**src/rtl/game_pkg.sv**
```systemverilog
// Shared types and constants for the Finger-Dancer round sequencer.
package game_pkg;

  // Game-level phases of the round sequencer.
  typedef enum logic [2:0] {
    ST_IDLE,
    ST_COUNT,
    ST_PLAY,
    ST_GAP,
    ST_OVER
  } state_t;

  // Width of every phase-length quantity (countdown, play window, gap).
  localparam int unsigned PHASE_W = 4;

  // Width of the lives counter (supports up to 7 lives).
  localparam int unsigned LIVES_W = 3;

  // Default timing and scoring constants.
  localparam int unsigned DEF_LIVES      = 3;
  localparam int unsigned DEF_START_TIME = 8;
  localparam int unsigned DEF_MIN_TIME   = 2;
  localparam int unsigned DEF_GAP_TICKS  = 4;
  localparam int unsigned DEF_SCORE_W    = 8;

endpackage

```
**src/rtl/phase_counter.sv**
```systemverilog
// Loadable 4-bit down-counter shared by the COUNT, PLAY and GAP phases.
// A load always wins over a tick in the same cycle, so a phase entry is
// never shortened by the tick that caused it.
module phase_counter
  import game_pkg::*;
(
  input  logic               clk,
  input  logic               rst_n,
  input  logic               load,
  input  logic [PHASE_W-1:0] load_value,
  input  logic               en,
  output logic [PHASE_W-1:0] remaining,
  output logic               expire
);

  // Last tick of the running phase.
  assign expire = en && (remaining == PHASE_W'(1));

  // Counter register: load has priority, then gated decrement.
  always_ff @(posedge clk or negedge rst_n) begin
    if (!rst_n) begin
      remaining <= '0;
    end else if (load) begin
      remaining <= load_value;
    end else if (en && (remaining != '0)) begin
      remaining <= remaining - PHASE_W'(1);
    end
  end

endmodule

```
**src/rtl/round_sequencer.sv**
```systemverilog
// Game-level controller for Finger-Dancer: sequences countdown, play
// windows and inter-round gaps, keeps score and lives, and shortens the
// play window as rounds accumulate.
module round_sequencer
  import game_pkg::*;
#(
  parameter int unsigned LIVES         = DEF_LIVES,
  parameter int unsigned START_TIME    = DEF_START_TIME,
  parameter int unsigned MIN_TIME      = DEF_MIN_TIME,
  parameter int unsigned SPEEDUP_EVERY = 4,
  parameter int unsigned GAP_TICKS     = DEF_GAP_TICKS,
  parameter int unsigned COUNT_TICKS   = 3,
  parameter int unsigned SCORE_W       = DEF_SCORE_W
) (
  input  logic               clk,
  input  logic               INIT_n,
  input  logic               tick,
  input  logic               start,
  input  logic               hit,
  input  logic               miss,
  output logic               gameState,
  output logic [PHASE_W-1:0] roundTime,
  output logic [PHASE_W-1:0] remaining,
  output logic [SCORE_W-1:0] round_num,
  output logic [SCORE_W-1:0] score,
  output logic [LIVES_W-1:0] lives,
  output logic               new_round,
  output logic               game_over
);

  // Parameters resized once to the widths they are compared against.
  localparam logic [LIVES_W-1:0] LIVES_V = LIVES_W'(LIVES);
  localparam logic [PHASE_W-1:0] START_V = PHASE_W'(START_TIME);
  localparam logic [PHASE_W-1:0] MIN_V   = PHASE_W'(MIN_TIME);
  localparam logic [PHASE_W-1:0] GAP_V   = PHASE_W'(GAP_TICKS);
  localparam logic [PHASE_W-1:0] COUNT_V = PHASE_W'(COUNT_TICKS);
  localparam logic [SCORE_W-1:0] SPEED_V = SCORE_W'(SPEEDUP_EVERY);

  state_t             state, state_nx;
  logic [SCORE_W-1:0] score_nx, round_nx;
  logic [LIVES_W-1:0] lives_nx;
  logic [PHASE_W-1:0] round_time_nx;
  logic               new_round_nx;

  logic               cnt_load;
  logic [PHASE_W-1:0] cnt_value;
  logic               cnt_en;
  logic               cnt_expire;

  logic               resolve;
  logic               lose_life;

  // The shared phase timer only runs while a timed phase is active.
  assign cnt_en = tick && ((state == ST_COUNT) || (state == ST_PLAY) ||
                           (state == ST_GAP));

  // A round ends on the first of miss, hit or timeout; miss outranks hit,
  // and only a miss or a timeout costs a life.
  assign resolve   = (state == ST_PLAY) && (miss || hit || cnt_expire);
  assign lose_life = (state == ST_PLAY) && (miss || (!hit && cnt_expire));

  phase_counter u_phase_counter (
    .clk        (clk),
    .rst_n      (INIT_n),
    .load       (cnt_load),
    .load_value (cnt_value),
    .en         (cnt_en),
    .remaining  (remaining),
    .expire     (cnt_expire)
  );

  // Next-state, scoring, lives, speed-up and phase-timer load decisions.
  always_comb begin
    // NOTE: every signal gets a default first so no path through the case leaves it unassigned (which would infer a latch).
    state_nx      = state;
    score_nx      = score;
    round_nx      = round_num;
    lives_nx      = lives;
    round_time_nx = roundTime;
    new_round_nx  = 1'b0;
    cnt_load      = 1'b0;
    cnt_value     = '0;

    unique case (state)
      ST_IDLE, ST_OVER: begin
        if (start) begin
          state_nx      = ST_COUNT;
          score_nx      = '0;
          round_nx      = '0;
          lives_nx      = LIVES_V;
          round_time_nx = START_V;
          cnt_load      = 1'b1;
          cnt_value     = COUNT_V;
        end
      end

      ST_COUNT, ST_GAP: begin
        if (cnt_expire) begin
          state_nx     = ST_PLAY;
          round_nx     = (round_num == '1) ? round_num
                                           : round_num + SCORE_W'(1);
          new_round_nx = 1'b1;
          cnt_load     = 1'b1;
          cnt_value    = roundTime;
        end
      end

      ST_PLAY: begin
        if (lose_life) begin
          lives_nx = lives - LIVES_W'(1);
        end
        if (hit && !miss) begin
          score_nx = (score == '1) ? score : score + SCORE_W'(1);
        end
        if (resolve) begin
          cnt_load = 1'b1;
          if (lose_life && (lives == LIVES_W'(1))) begin
            state_nx  = ST_OVER;
            cnt_value = '0;
          end else begin
            state_nx  = ST_GAP;
            cnt_value = GAP_V;
            if (((round_num % SPEED_V) == '0) && (roundTime > MIN_V)) begin
              round_time_nx = roundTime - PHASE_W'(1);
            end
          end
        end
      end

      default: begin
        state_nx = ST_IDLE;
      end
    endcase
  end

  // State and registered outputs; all flags derive from the next state.
  always_ff @(posedge clk or negedge INIT_n) begin
    if (!INIT_n) begin
      // NOTE: every register here has an explicit reset value; the design holds no memories that could legitimately skip reset.
      state     <= ST_IDLE;
      gameState <= 1'b0;
      roundTime <= START_V;
      round_num <= '0;
      score     <= '0;
      lives     <= LIVES_V;
      new_round <= 1'b0;
      game_over <= 1'b0;
    end else begin
      // NOTE: non-blocking assignments so every register samples the pre-edge values computed above.
      state     <= state_nx;
      gameState <= (state_nx == ST_PLAY);
      roundTime <= round_time_nx;
      round_num <= round_nx;
      score     <= score_nx;
      lives     <= lives_nx;
      new_round <= new_round_nx;
      game_over <= (state_nx == ST_OVER);
    end
  end

endmodule
```
**config.mk**
```make
export PLATFORM = ihp-sg13g2
export DESIGN_NAME = round_sequencer
export DESIGN_NICKNAME = d
export VERILOG_FILES = /design/src/rtl/game_pkg.sv /design/src/rtl/phase_counter.sv /design/src/rtl/round_sequencer.sv
export SDC_FILE = /design/constraint.sdc
export NUM_CORES = 1
export LEC_CHECK = 0
export BUFFER_PORTS_ARGS = -buffer_cell sg13g2_buf_4
export CORE_ASPECT_RATIO = 0.9
export CORE_MARGIN = 20
export CORE_UTILIZATION = 50
export CTS_CLUSTER_SIZE = 6
export DETAILED_ROUTE_END_ITERATION = 8
export GPL_ROUTABILITY_DRIVEN = 1
export PLACE_DENSITY = 0.74
export SYNTH_ARGS = -nofsm -noshare
export SYNTH_HDL_FRONTEND = slang
export SYNTH_SLANG_ARGS = --single-unit
```
**constraint.sdc**
```tcl
create_clock -name clk -period 2.9 [get_ports clk]
set_input_delay 0.145 -clock clk [delete_from_list [all_inputs] [get_ports clk]]
set_output_delay 0.145 -clock clk [all_outputs]
set_load 0.02 [all_outputs]
```
==> flow_summary_export.csv, run 1 <==
group,metric,value,unit
status,status,"finished clean",
worst_setup_path,worstPathArrival,1.75,ns
clocking,ctsHoldBuffers,0,
clocking,cts_made_buffers,9,
power_and_ir_drop,fin_total_pwr,1.76,mW
logic_synthesis,synth-seq-area-share,47.8,%
power_and_ir_drop,power.leakage,158,nW
timing,fin_crit_sh,56.7,%
die,coreArea,0.00610,sq mm
global_route,grt_max_degree,9,
route,wl_metal4,129,microns
logic_synthesis,avgSynthCellArea,15.1,sq um
route,metal2Wirelength,3320,microns
placed_design,dp_cells,257,
global_route,first_global_vias,1673,
finish,syn_to_final_growth,20.0,%
logic_synthesis,ys.warnings.count,1,
finish,drive_gt1_share,19.9,%
logic_synthesis,synthCells,217,
timing,fanout_violations,0,
logic_synthesis,synth-seq-cells,32,
finish,layout.nets,274,
clocking,cts.root.buffer_cell,"buf_4",
clocking,cts_setup_buffers,0,
timing,setup_ws,1.26,ns
finish,num-fill-cells,325,
clocking,cts_max_level,3,
placed_design,post-place-ws,1.30,ns
timing,grt_setup_unrepaired,"false",
timing,tns,0,ns
placed_design,io_buffers,35,
die,io_pins,36,
clocking,cts_tree,"built",
placed_design,place_congestion,0.490,
flow_run,maxCapViolations,0,
timing,skew,0.00320,ns
worst_setup_path,required,3.00,ns
global_route,grt_overflow,0,
die,dieArea,0.0146,sq mm
worst_setup_path,crit_path_max_fanout,8,
timing,setup_viol,0,
die,num_rows,19,
power_and_ir_drop,max-vdd-ir-drop,3.94,mV
finish,seq_area,0.00157,sq mm
placed_design,hpwl,5100,microns
clocking,cts_resized,0,
timing,relSlewSlack,80.1,%
logic_synthesis,netlist_area,0.00328,sq mm
die,die_h,117,microns
clocking,cts_max_path_buffers,2,
worst_setup_path,crit_path_end_kind,"flop",
clocking,clkTransAtPathRegs,0.04,ns
route,drc,0,
timing,maxSlewViolCount,0,
global_route,track_usage,6.36,%
finish,multi_input_area,0.00156,sq mm
route,wl_per_cell,24.4,microns
global_route,grt_first_pass_wirelength,10400,microns
finish,antenna_cells,0,
route,vias,1696,
logic_synthesis,ys_types,30,
route,wl_metal3,3030,microns
timing,fmax,0.609,GHz
global_route,antenna_found_initial,0,
min_path,hp-class,"primary input to asynchronous set/reset pin",
clocking,clk_latency,0.22,ns
die,tapCellCount,0,
worst_setup_path,startpoint_type,"flop",
die,start_util,53.7,%
worst_setup_path,path_class,"flop to flop",
power_and_ir_drop,power_density,447,mW/mm^2
timing,worstMarginPinSlew,0.499,ns
clocking,clock_sinks,32,
finish,final_cells,266,
timing,hold_violations,0,
route,totalWireLength,6480,microns
route,drtPass1Iterations,4,
timing,period_needed,1.64,ns
route,ant_nets,0,
die,chipWidth,125,microns
route,via_per_inst,6.38,
logic_synthesis,syn_nets,223,
finish,utilization,64.5,%
route,drt_iter0_drc,36,
==> per-layer routing <==
metal | GRT usage (%) | up-vias | share of wire, %
Metal1 | - | 890 | -
Metal3 | 10.7 | 31 | 47
Metal5 | 0 | - | 0
Metal4 | 0 | 0 | 2.0
Metal2 | 15.3 | 775 | 51
==> synthesized netlist by cell type <==
master,instances,area [sq um]
dfrbpq_1,32,1570
o21ai_1,24,218
a21oi_1,23,209
nor2_1,18,131
nand3_1,15,136
inv_1,14,76.2
nand2_1,14,102
nand2b_1,11,99.8
nor3_1,9,81.6
and2_1,7,63.5
a21o_1,5,63.5
a22oi_1,5,54.2
buf_1,5,36.3
nand4_1,5,54.4
a221oi_1,3,43.5
and4_1,3,43.5
nor2b_1,3,27.2
nor4_1,3,32.7
or2_1,3,27.2
mux2_1,2,36.3
nor2_2,2,21.8
nor2b_2,2,25.4
or2_2,2,21.8
and2_2,1,10.9
buf_2,1,9.07
buf_8,1,23.6
mux2_2,1,20.0
nand2b_2,1,14.5
nand3b_1,1,12.7
or4_1,1,14.5
==> worst max-delay path, stage by stage, from the launching register on <==
cell      delay, ns
dfrbpq_1       0.23
nor2b_2        0.16
nand4_1        0.29
a221oi_1       0.51
and2_2         0.23
mux2_1         0.10
==> cell families (layout without fill, tap and decap cells) <==
kind of cell	Yosys count	in the layout	synth area share (%)
DFF	32	32	47.8
buffers and inverters	21	70	4.43
and+or+nand+nor	101	101	28.1
AOI/OAI and AO/OA	60	60	17.9
muxes	3	3	1.72
==> layout make-up <==
type,instances,share of cell area [%]
Timing Repair Buffer,47,15.1
Inverter,14,1.94
Multi-Input combinational cell,164,39.8
Clock buffer,9,3.32
Sequential cell,32,39.9
==> final timing paths <==
path	startpoint	endpoint	slack (ns)	depth (start not counted)
worst max-delay path	u_phase_counter.remaining[0]$_DFFE_PN0P_	roundTime[0]$_DFFE_PN0P_	1.26	5
worst min-delay path	INIT_n	lives[1]$_DFFE_PN1P_	0.12	1
worst max register to register	u_phase_counter.remaining[0]$_DFFE_PN0P_	roundTime[0]$_DFFE_PN0P_	1.26	5
worst min register to register	roundTime[3]$_DFFE_PN1P_	u_phase_counter.remaining[3]$_DFFE_PN0P_	0.31	1
max in group asynchronous	INIT_n	roundTime[3]$_DFFE_PN1P_	2.39	3
min in group clk	start	game_over$_DFF_PN0_	0.17	4
==> power by group <==
| part | total (mW) | internal (mW) | switching [mW] |
|---|---|---|---|
| Combinational | 0.664 | 0.292 | 0.372 |
| Clock | 0.209 | 0.113 | 0.0963 |
| Sequential | 0.885 | 0.795 | 0.0903 |
==> through the flow <==
| step | hold WS (ns) | instance area [sq um] |
|---|---|---|
| after floorplan | 0.242 | 3280 |
| after global placement | 0.292 | 3800 |
| after detailed placement | 0.306 | 3800 |
| after CTS | 0.110 | 3930 |
| after global routing | 0.102 | 3930 |
| final | 0.120 | 3930 |
==> registers in the layout (all words and copies together), names as in the netlist <==
register and flops:
new_round 1, lives 3, roundTime 4, round_num 8, u_phase_counter.remaining 4, score 8
gameState 1, state 2, game_over 1
==> placed cells by master, fill, tap and decap left out, types with 2 or more instances in the layout <==
cell type,synthesis,final
nand2b_1,11,11
or2_1,3,3
nand4_1,5,5
a22oi_1,5,5
mux2_1,2,2
a21oi_1,23,23
nor4_1,3,3
a21o_1,5,5
nor2b_1,3,3
buf_1,5,12
nand3_1,15,15
nand2_1,14,14
buf_4,0,44
a221oi_1,3,3
nor2_1,18,18
and2_1,7,7
o21ai_1,24,24
and4_1,3,3
nor2_2,2,2
nor2b_2,2,2
dfrbpq_1,32,32
or2_2,2,2
inv_1,14,14
nor3_1,9,9
Power figures use the tool's default switching activity.
==> run 2: changes to the inputs <==
- PLACE_DENSITY: 0.74 -> 0.77
- clock period: 2.9 -> 1.3 ns (I/O delays scaled with it)
==> flow_summary_export.csv, run 2 (same netlist as run 1, synthesis figures left out) <==
group,metric,value,unit
status,status,"finished clean",
route,wl_per_cell,23.8,microns
die,tapCellCount,0,
route,drtPass1Iterations,4,
route,ant_nets,0,
finish,drive_gt1_share,20.7,%
die,coreArea,0.00610,sq mm
timing,maxSlewViolCount,0,
clocking,cts_max_level,3,
route,totalWireLength,6570,microns
power_and_ir_drop,power.leakage,158,nW
clocking,clk_latency,0.22,ns
flow_run,maxCapViolations,0,
timing,whs,0.0674,ns
timing,relSlewSlack,90.8,%
worst_setup_path,cpMaxStageDelayCell,"dfrbpq_1",
finish,num-fill-cells,297,
finish,layout.nets,284,
die,num_rows,19,
timing,tns,0,ns
global_route,grt_max_degree,9,
placed_design,io_buffers,35,
die,io_pins,36,
placed_design,dp_cells,266,
worst_setup_path,required,1.40,ns
placed_design,place_congestion,0.491,
global_route,grt_first_pass_wirelength,10700,microns
clocking,cts.root.buffer_cell,"buf_4",
finish,syn_to_final_growth,22.8,%
timing,skew,0.00356,ns
route,drt_iter0_drc,92,
power_and_ir_drop,power_density,988,mW/mm^2
placed_design,hpwl,5130,microns
die,start_util,53.7,%
finish,final_common_cell,"buf_4",
global_route,track_usage,6.46,%
timing,hold_violations,0,
worst_setup_path,worstPathArrival,1.29,ns
min_path,hp-class,"primary input to asynchronous set/reset pin",
clocking,clock_sinks,32,
worst_setup_path,startpoint_type,"flop",
clocking,cts_tree,"built",
worst_setup_path,r2r_slack,0.11,ns
route,via_per_inst,6.23,
finish,utilization,65.9,%
worst_setup_path,crit_path_max_fanout,8,
timing,grt_setup_unrepaired,"false",
power_and_ir_drop,max-vdd-ir-drop,14.7,mV
timing,fmax,0.842,GHz
placed_design,dpl_cell_area,0.00387,sq mm
timing,period_needed,1.19,ns
die,chipWidth,125,microns
finish,antenna_cells,0,
timing,setup_viol,0,
worst_setup_path,max_stage_delay,0.23,ns
worst_setup_path,path_class,"flop to flop",
worst_setup_path,crit_chain,"nand2b_1 -> nand2b_2 -> a221oi_1 -> buf_2 -> and2_2 -> mux2_1",
global_route,first_global_vias,1741,
timing,worstMarginPinSlew,0.230,ns
finish,final_cells,276,
timing,fin_crit_sh,91.4,%
finish,design_area,0.00402,sq mm
route,vias,1719,
clocking,clkTransAtPathRegs,0.04,ns
die,die_h,117,microns
clocking,ctsHoldBuffers,0,
die,dieArea,0.0146,sq mm
global_route,antenna_found_initial,0,
clocking,cts_max_path_buffers,2,
clocking,cts_made_buffers,9,
route,drc,0,
worst_setup_path,crit_path_end_kind,"flop",
global_route,grt_overflow,0,
timing,fanout_violations,0,
finish,top_regs,"round_num: 8 flops, score: 8 flops",
finish,mostFrequentLayoutCells,"45 x buf_4, 32 x dfrbpq_1, 24 x o21ai_1",
==> run 2: critical path, delay by kind of cell (launching register included) <==
family | cells | cell delay (ns)
simple gates | 3 | 0.49
compound gates | 1 | 0.10
flops | 1 | 0.23
mux | 1 | 0.10
buf+inv | 1 | 0.16
==> run 2: final timing paths <==
check | start | endpoint | cells after the start
setup / recovery | state[1]$_DFF_PN0_ | roundTime[0]$_DFFE_PN0P_ | 6
setup reg to reg | state[1]$_DFF_PN0_ | roundTime[0]$_DFFE_PN0P_ | 6
hold / removal | INIT_n | round_num[3]$_DFFE_PN0P_ | 1
hold reg to reg | roundTime[3]$_DFFE_PN1P_ | u_phase_counter.remaining[3]$_DFFE_PN0P_ | 1
max in group asynchronous | INIT_n | roundTime[3]$_DFFE_PN1P_ | 3
min in group clk | start | game_over$_DFF_PN0_ | 4
==> run 2: area by class of cell <==
type	count	area (sq um)	share of cell area, %
timing repair buffer	57	679	16.9
inverter	14	76.2	1.89
multi-input combinational	164	1570	39.0
clock buffer	9	131	3.25
sequential	32	1570	39.0
==> run 2: per-stage QoR <==
step                      worst slack (ns)  total power [mW]
after global routing                0.0262              4.22
after CTS                           0.0875              3.98
after floorplan                     0.0237              2.89
final                                0.112              3.97
after global placement               0.103              3.47
after detailed placement             0.108              3.50
==> run 2: repair_timing <==
item,in CTS,in global routing
endpoints found under the setup margin,0,3
setup buffers,0,1
gates resized for setup,0,1
==> run 2: where the power goes <==
part | internal (mW) | total (mW) | switching [mW]
combinational | 0.681 | 1.53 | 0.845
clock | 0.252 | 0.470 | 0.218
sequential | 1.77 | 1.98 | 0.205
total | 2.71 | 3.97 | 1.27
==> run 2: routing by layer <==
layer / wire length (microns) / up-vias / GRT usage (%)
Metal5: 0 / - / 0
Metal4: 154 / 0 / 0
Metal2: 3460 / 777 / 16.0
Metal1: - / 911 / -
Metal3: 2960 / 31 / 10.5
==> run 3: changes to the inputs <==
- CORE_MARGIN: 20 -> unset
- REMOVE_ABC_BUFFERS: unset -> 1
==> flow_summary_export.csv, run 3 (same netlist as run 1, synthesis figures left out) <==
group,metric,value,unit
power_and_ir_drop,power.leakage,153,nW
power_and_ir_drop,netSwitchingFraction,32.0,%
die,num_rows,19,
timing,fanout_violations,0,
placed_design,dpl_cell_area,0.00387,sq mm
timing,fmax,0.817,GHz
route,drt_iter0_drc,141,
placed_design,post-place-ws,0.103,ns
route,ant_nets,0,
finish,antenna_cells,0,
clocking,clk_latency,0.22,ns
clocking,cts_max_level,3,
global_route,grt_overflow,0,
worst_setup_path,timing.rr.start,"state[0]$_DFF_PN0_",
timing,grt_setup_unrepaired,"false",
die,tapCellCount,0,
die,chipWidth,120,microns
finish,final_common_cell,"buf_4",
timing,setup_ws,0.0760,ns
finish,drive_gt1_share,20.6,%
die,coreArea,0.00610,sq mm
clocking,cts_made_buffers,9,
route,drc,0,
placed_design,hpwl,4900,microns
worst_setup_path,startpoint_type,"flop",
timing,skew,0.00737,ns
die,io_pins,36,
route,vias,1746,
finish,layout.nets,289,
route,drtPass1Iterations,4,
global_route,first_global_vias,1713,
power_and_ir_drop,power.switching,1.28,mW
global_route,track_usage,7.04,%
route,totalWireLength,6440,microns
placed_design,io_buffers,35,
worst_setup_path,worstPathArrival,1.32,ns
timing,worstMarginPinSlew,0.248,ns
placed_design,dp_cells,266,
min_path,hp-class,"primary input to asynchronous set/reset pin",
clocking,ctsHoldBuffers,0,
finish,mostFrequentLayoutCells,"45 x buf_4, 32 x dfrbpq_1, 24 x o21ai_1, 24 x buf_1, 23 x a21oi_1",
timing,hold_violations,0,
power_and_ir_drop,p_comb_share,38.7,%
power_and_ir_drop,pwr-share-seq,49.3,%
timing,fin_crit_sh,94.2,%
worst_setup_path,cp_top_family,"simple AND/OR/NAND/NOR gates",
worst_setup_path,crit_chain,"or2_2 -> nand4_1 -> a221oi_1 -> buf_2 -> and2_2 -> mux2_1",
status,status,"finished clean",
timing,maxSlewViolCount,0,
worst_setup_path,r2r-end,"roundTime[0]$_DFFE_PN0P_",
timing,period_needed,1.22,ns
finish,syn_to_final_growth,24.3,%
route,wl_per_cell,22.9,microns
clocking,cts_tree,"built",
placed_design,place_congestion,0.482,
route,via_per_inst,6.21,
worst_setup_path,crit_path_end_kind,"flop",
power_and_ir_drop,max-vdd-ir-drop,9.51,mV
clocking,clock_sinks,32,
die,dieArea,0.0135,sq mm
clocking,cts.root.buffer_cell,"buf_4",
global_route,antenna_found_initial,0,
worst_setup_path,path_buf_inv,1,
finish,final_cells,281,
clocking,clkTransAtPathRegs,0.04,ns
power_and_ir_drop,power_density,983,mW/mm^2
worst_setup_path,required,1.40,ns
worst_setup_path,crit_path_max_fanout,7,
global_route,grt_first_pass_wirelength,10400,microns
power_and_ir_drop,fin_total_pwr,4.00,mW
finish,design_area,0.00407,sq mm
worst_setup_path,cpMaxStageDelayCell,"dfrbpq_1",
finish,top_regs,"round_num: 8 flops, score: 8 flops",
timing,setup_viol,0,
worst_setup_path,r2r_slack,0.08,ns
global_route,grt_max_degree,9,
power_and_ir_drop,clkPwrFrac,12.0,%
worst_setup_path,reg2reg_depth,6,
timing,relSlewSlack,90.1,%
flow_run,maxCapViolations,0,
die,start_util,53.7,%
die,die_h,112,microns
clocking,cts_max_path_buffers,2,
worst_setup_path,path_class,"flop to flop",
power_and_ir_drop,intPower,2.72,mW
worst_setup_path,max_stage_delay,0.23,ns
[run 3: worst max-delay path by stage]
stage | startpoint | endpoint | slack [ns] | cells after the start
final | state[0]$_DFF_PN0_ | roundTime[0]$_DFFE_PN0P_ | 0.08 | 6
after global routing | u_phase_counter.remaining[2]$_DFFE_PN0P_ | roundTime[0]$_DFFE_PN0P_ | 0.002 | 6
after CTS | u_phase_counter.remaining[2]$_DFFE_PN0P_ | roundTime[0]$_DFFE_PN0P_ | 0.009 | 6
after detailed placement | u_phase_counter.remaining[2]$_DFFE_PN0P_ | roundTime[0]$_DFFE_PN0P_ | 0.10 | 6
after global placement | u_phase_counter.remaining[2]$_DFFE_PN0P_ | roundTime[0]$_DFFE_PN0P_ | 0.14 | 6
after floorplan | u_phase_counter.remaining[0]$_DFFE_PN0P_ | roundTime[0]$_DFFE_PN0P_ | -0.12 | 5
[run 3: power by group through the flow]
stage          Sequential (mW)  Clock [mW]  Combinational [mW]
6_report                  1.97       0.479                1.55
3_3_place_gp              1.98           0                1.49
5_1_grt                   2.01       0.528                1.70
4_1_cts                   1.97       0.482                1.52
3_5_place_dp              1.98           0                1.50
2_1_floorplan             2.11           0               0.732
[run 3: cell type report]
class,instances,area (sq um)
fill,299,2030
clock buffer,9,131
multi-input combinational,164,1580
inverter,14,76.2
timing repair buffer,62,715
sequential,32,1570
[run 3: repair_timing]
item	4_1_cts	5_1_grt
setup buffers	0	6
gates resized for setup	0	4
hold endpoints to repair	0	0
endpoints found under the setup margin	0	11
[run 3: layer usage]
layer   vias up  GRT usage, %  routed length (microns)
Metal3       35          12.2                     2970
Metal1      925             -                        -
Metal2      786          16.4                     3340
Metal4        0             0                      126
Metal5        -             0                        0
[run 3: metrics by stage]
stage | setup TNS [ns] | hold slack, ns | util (%)
4_1_cts | 0 | 0.0560 | 65.5
5_1_grt | 0 | 0.0473 | 66.7
6_report | 0 | 0.0634 | 66.7
3_3_place_gp | 0 | 0.287 | 63.4
3_5_place_dp | 0 | 0.285 | 63.4
2_1_floorplan | -0.391 | 0.162 | -
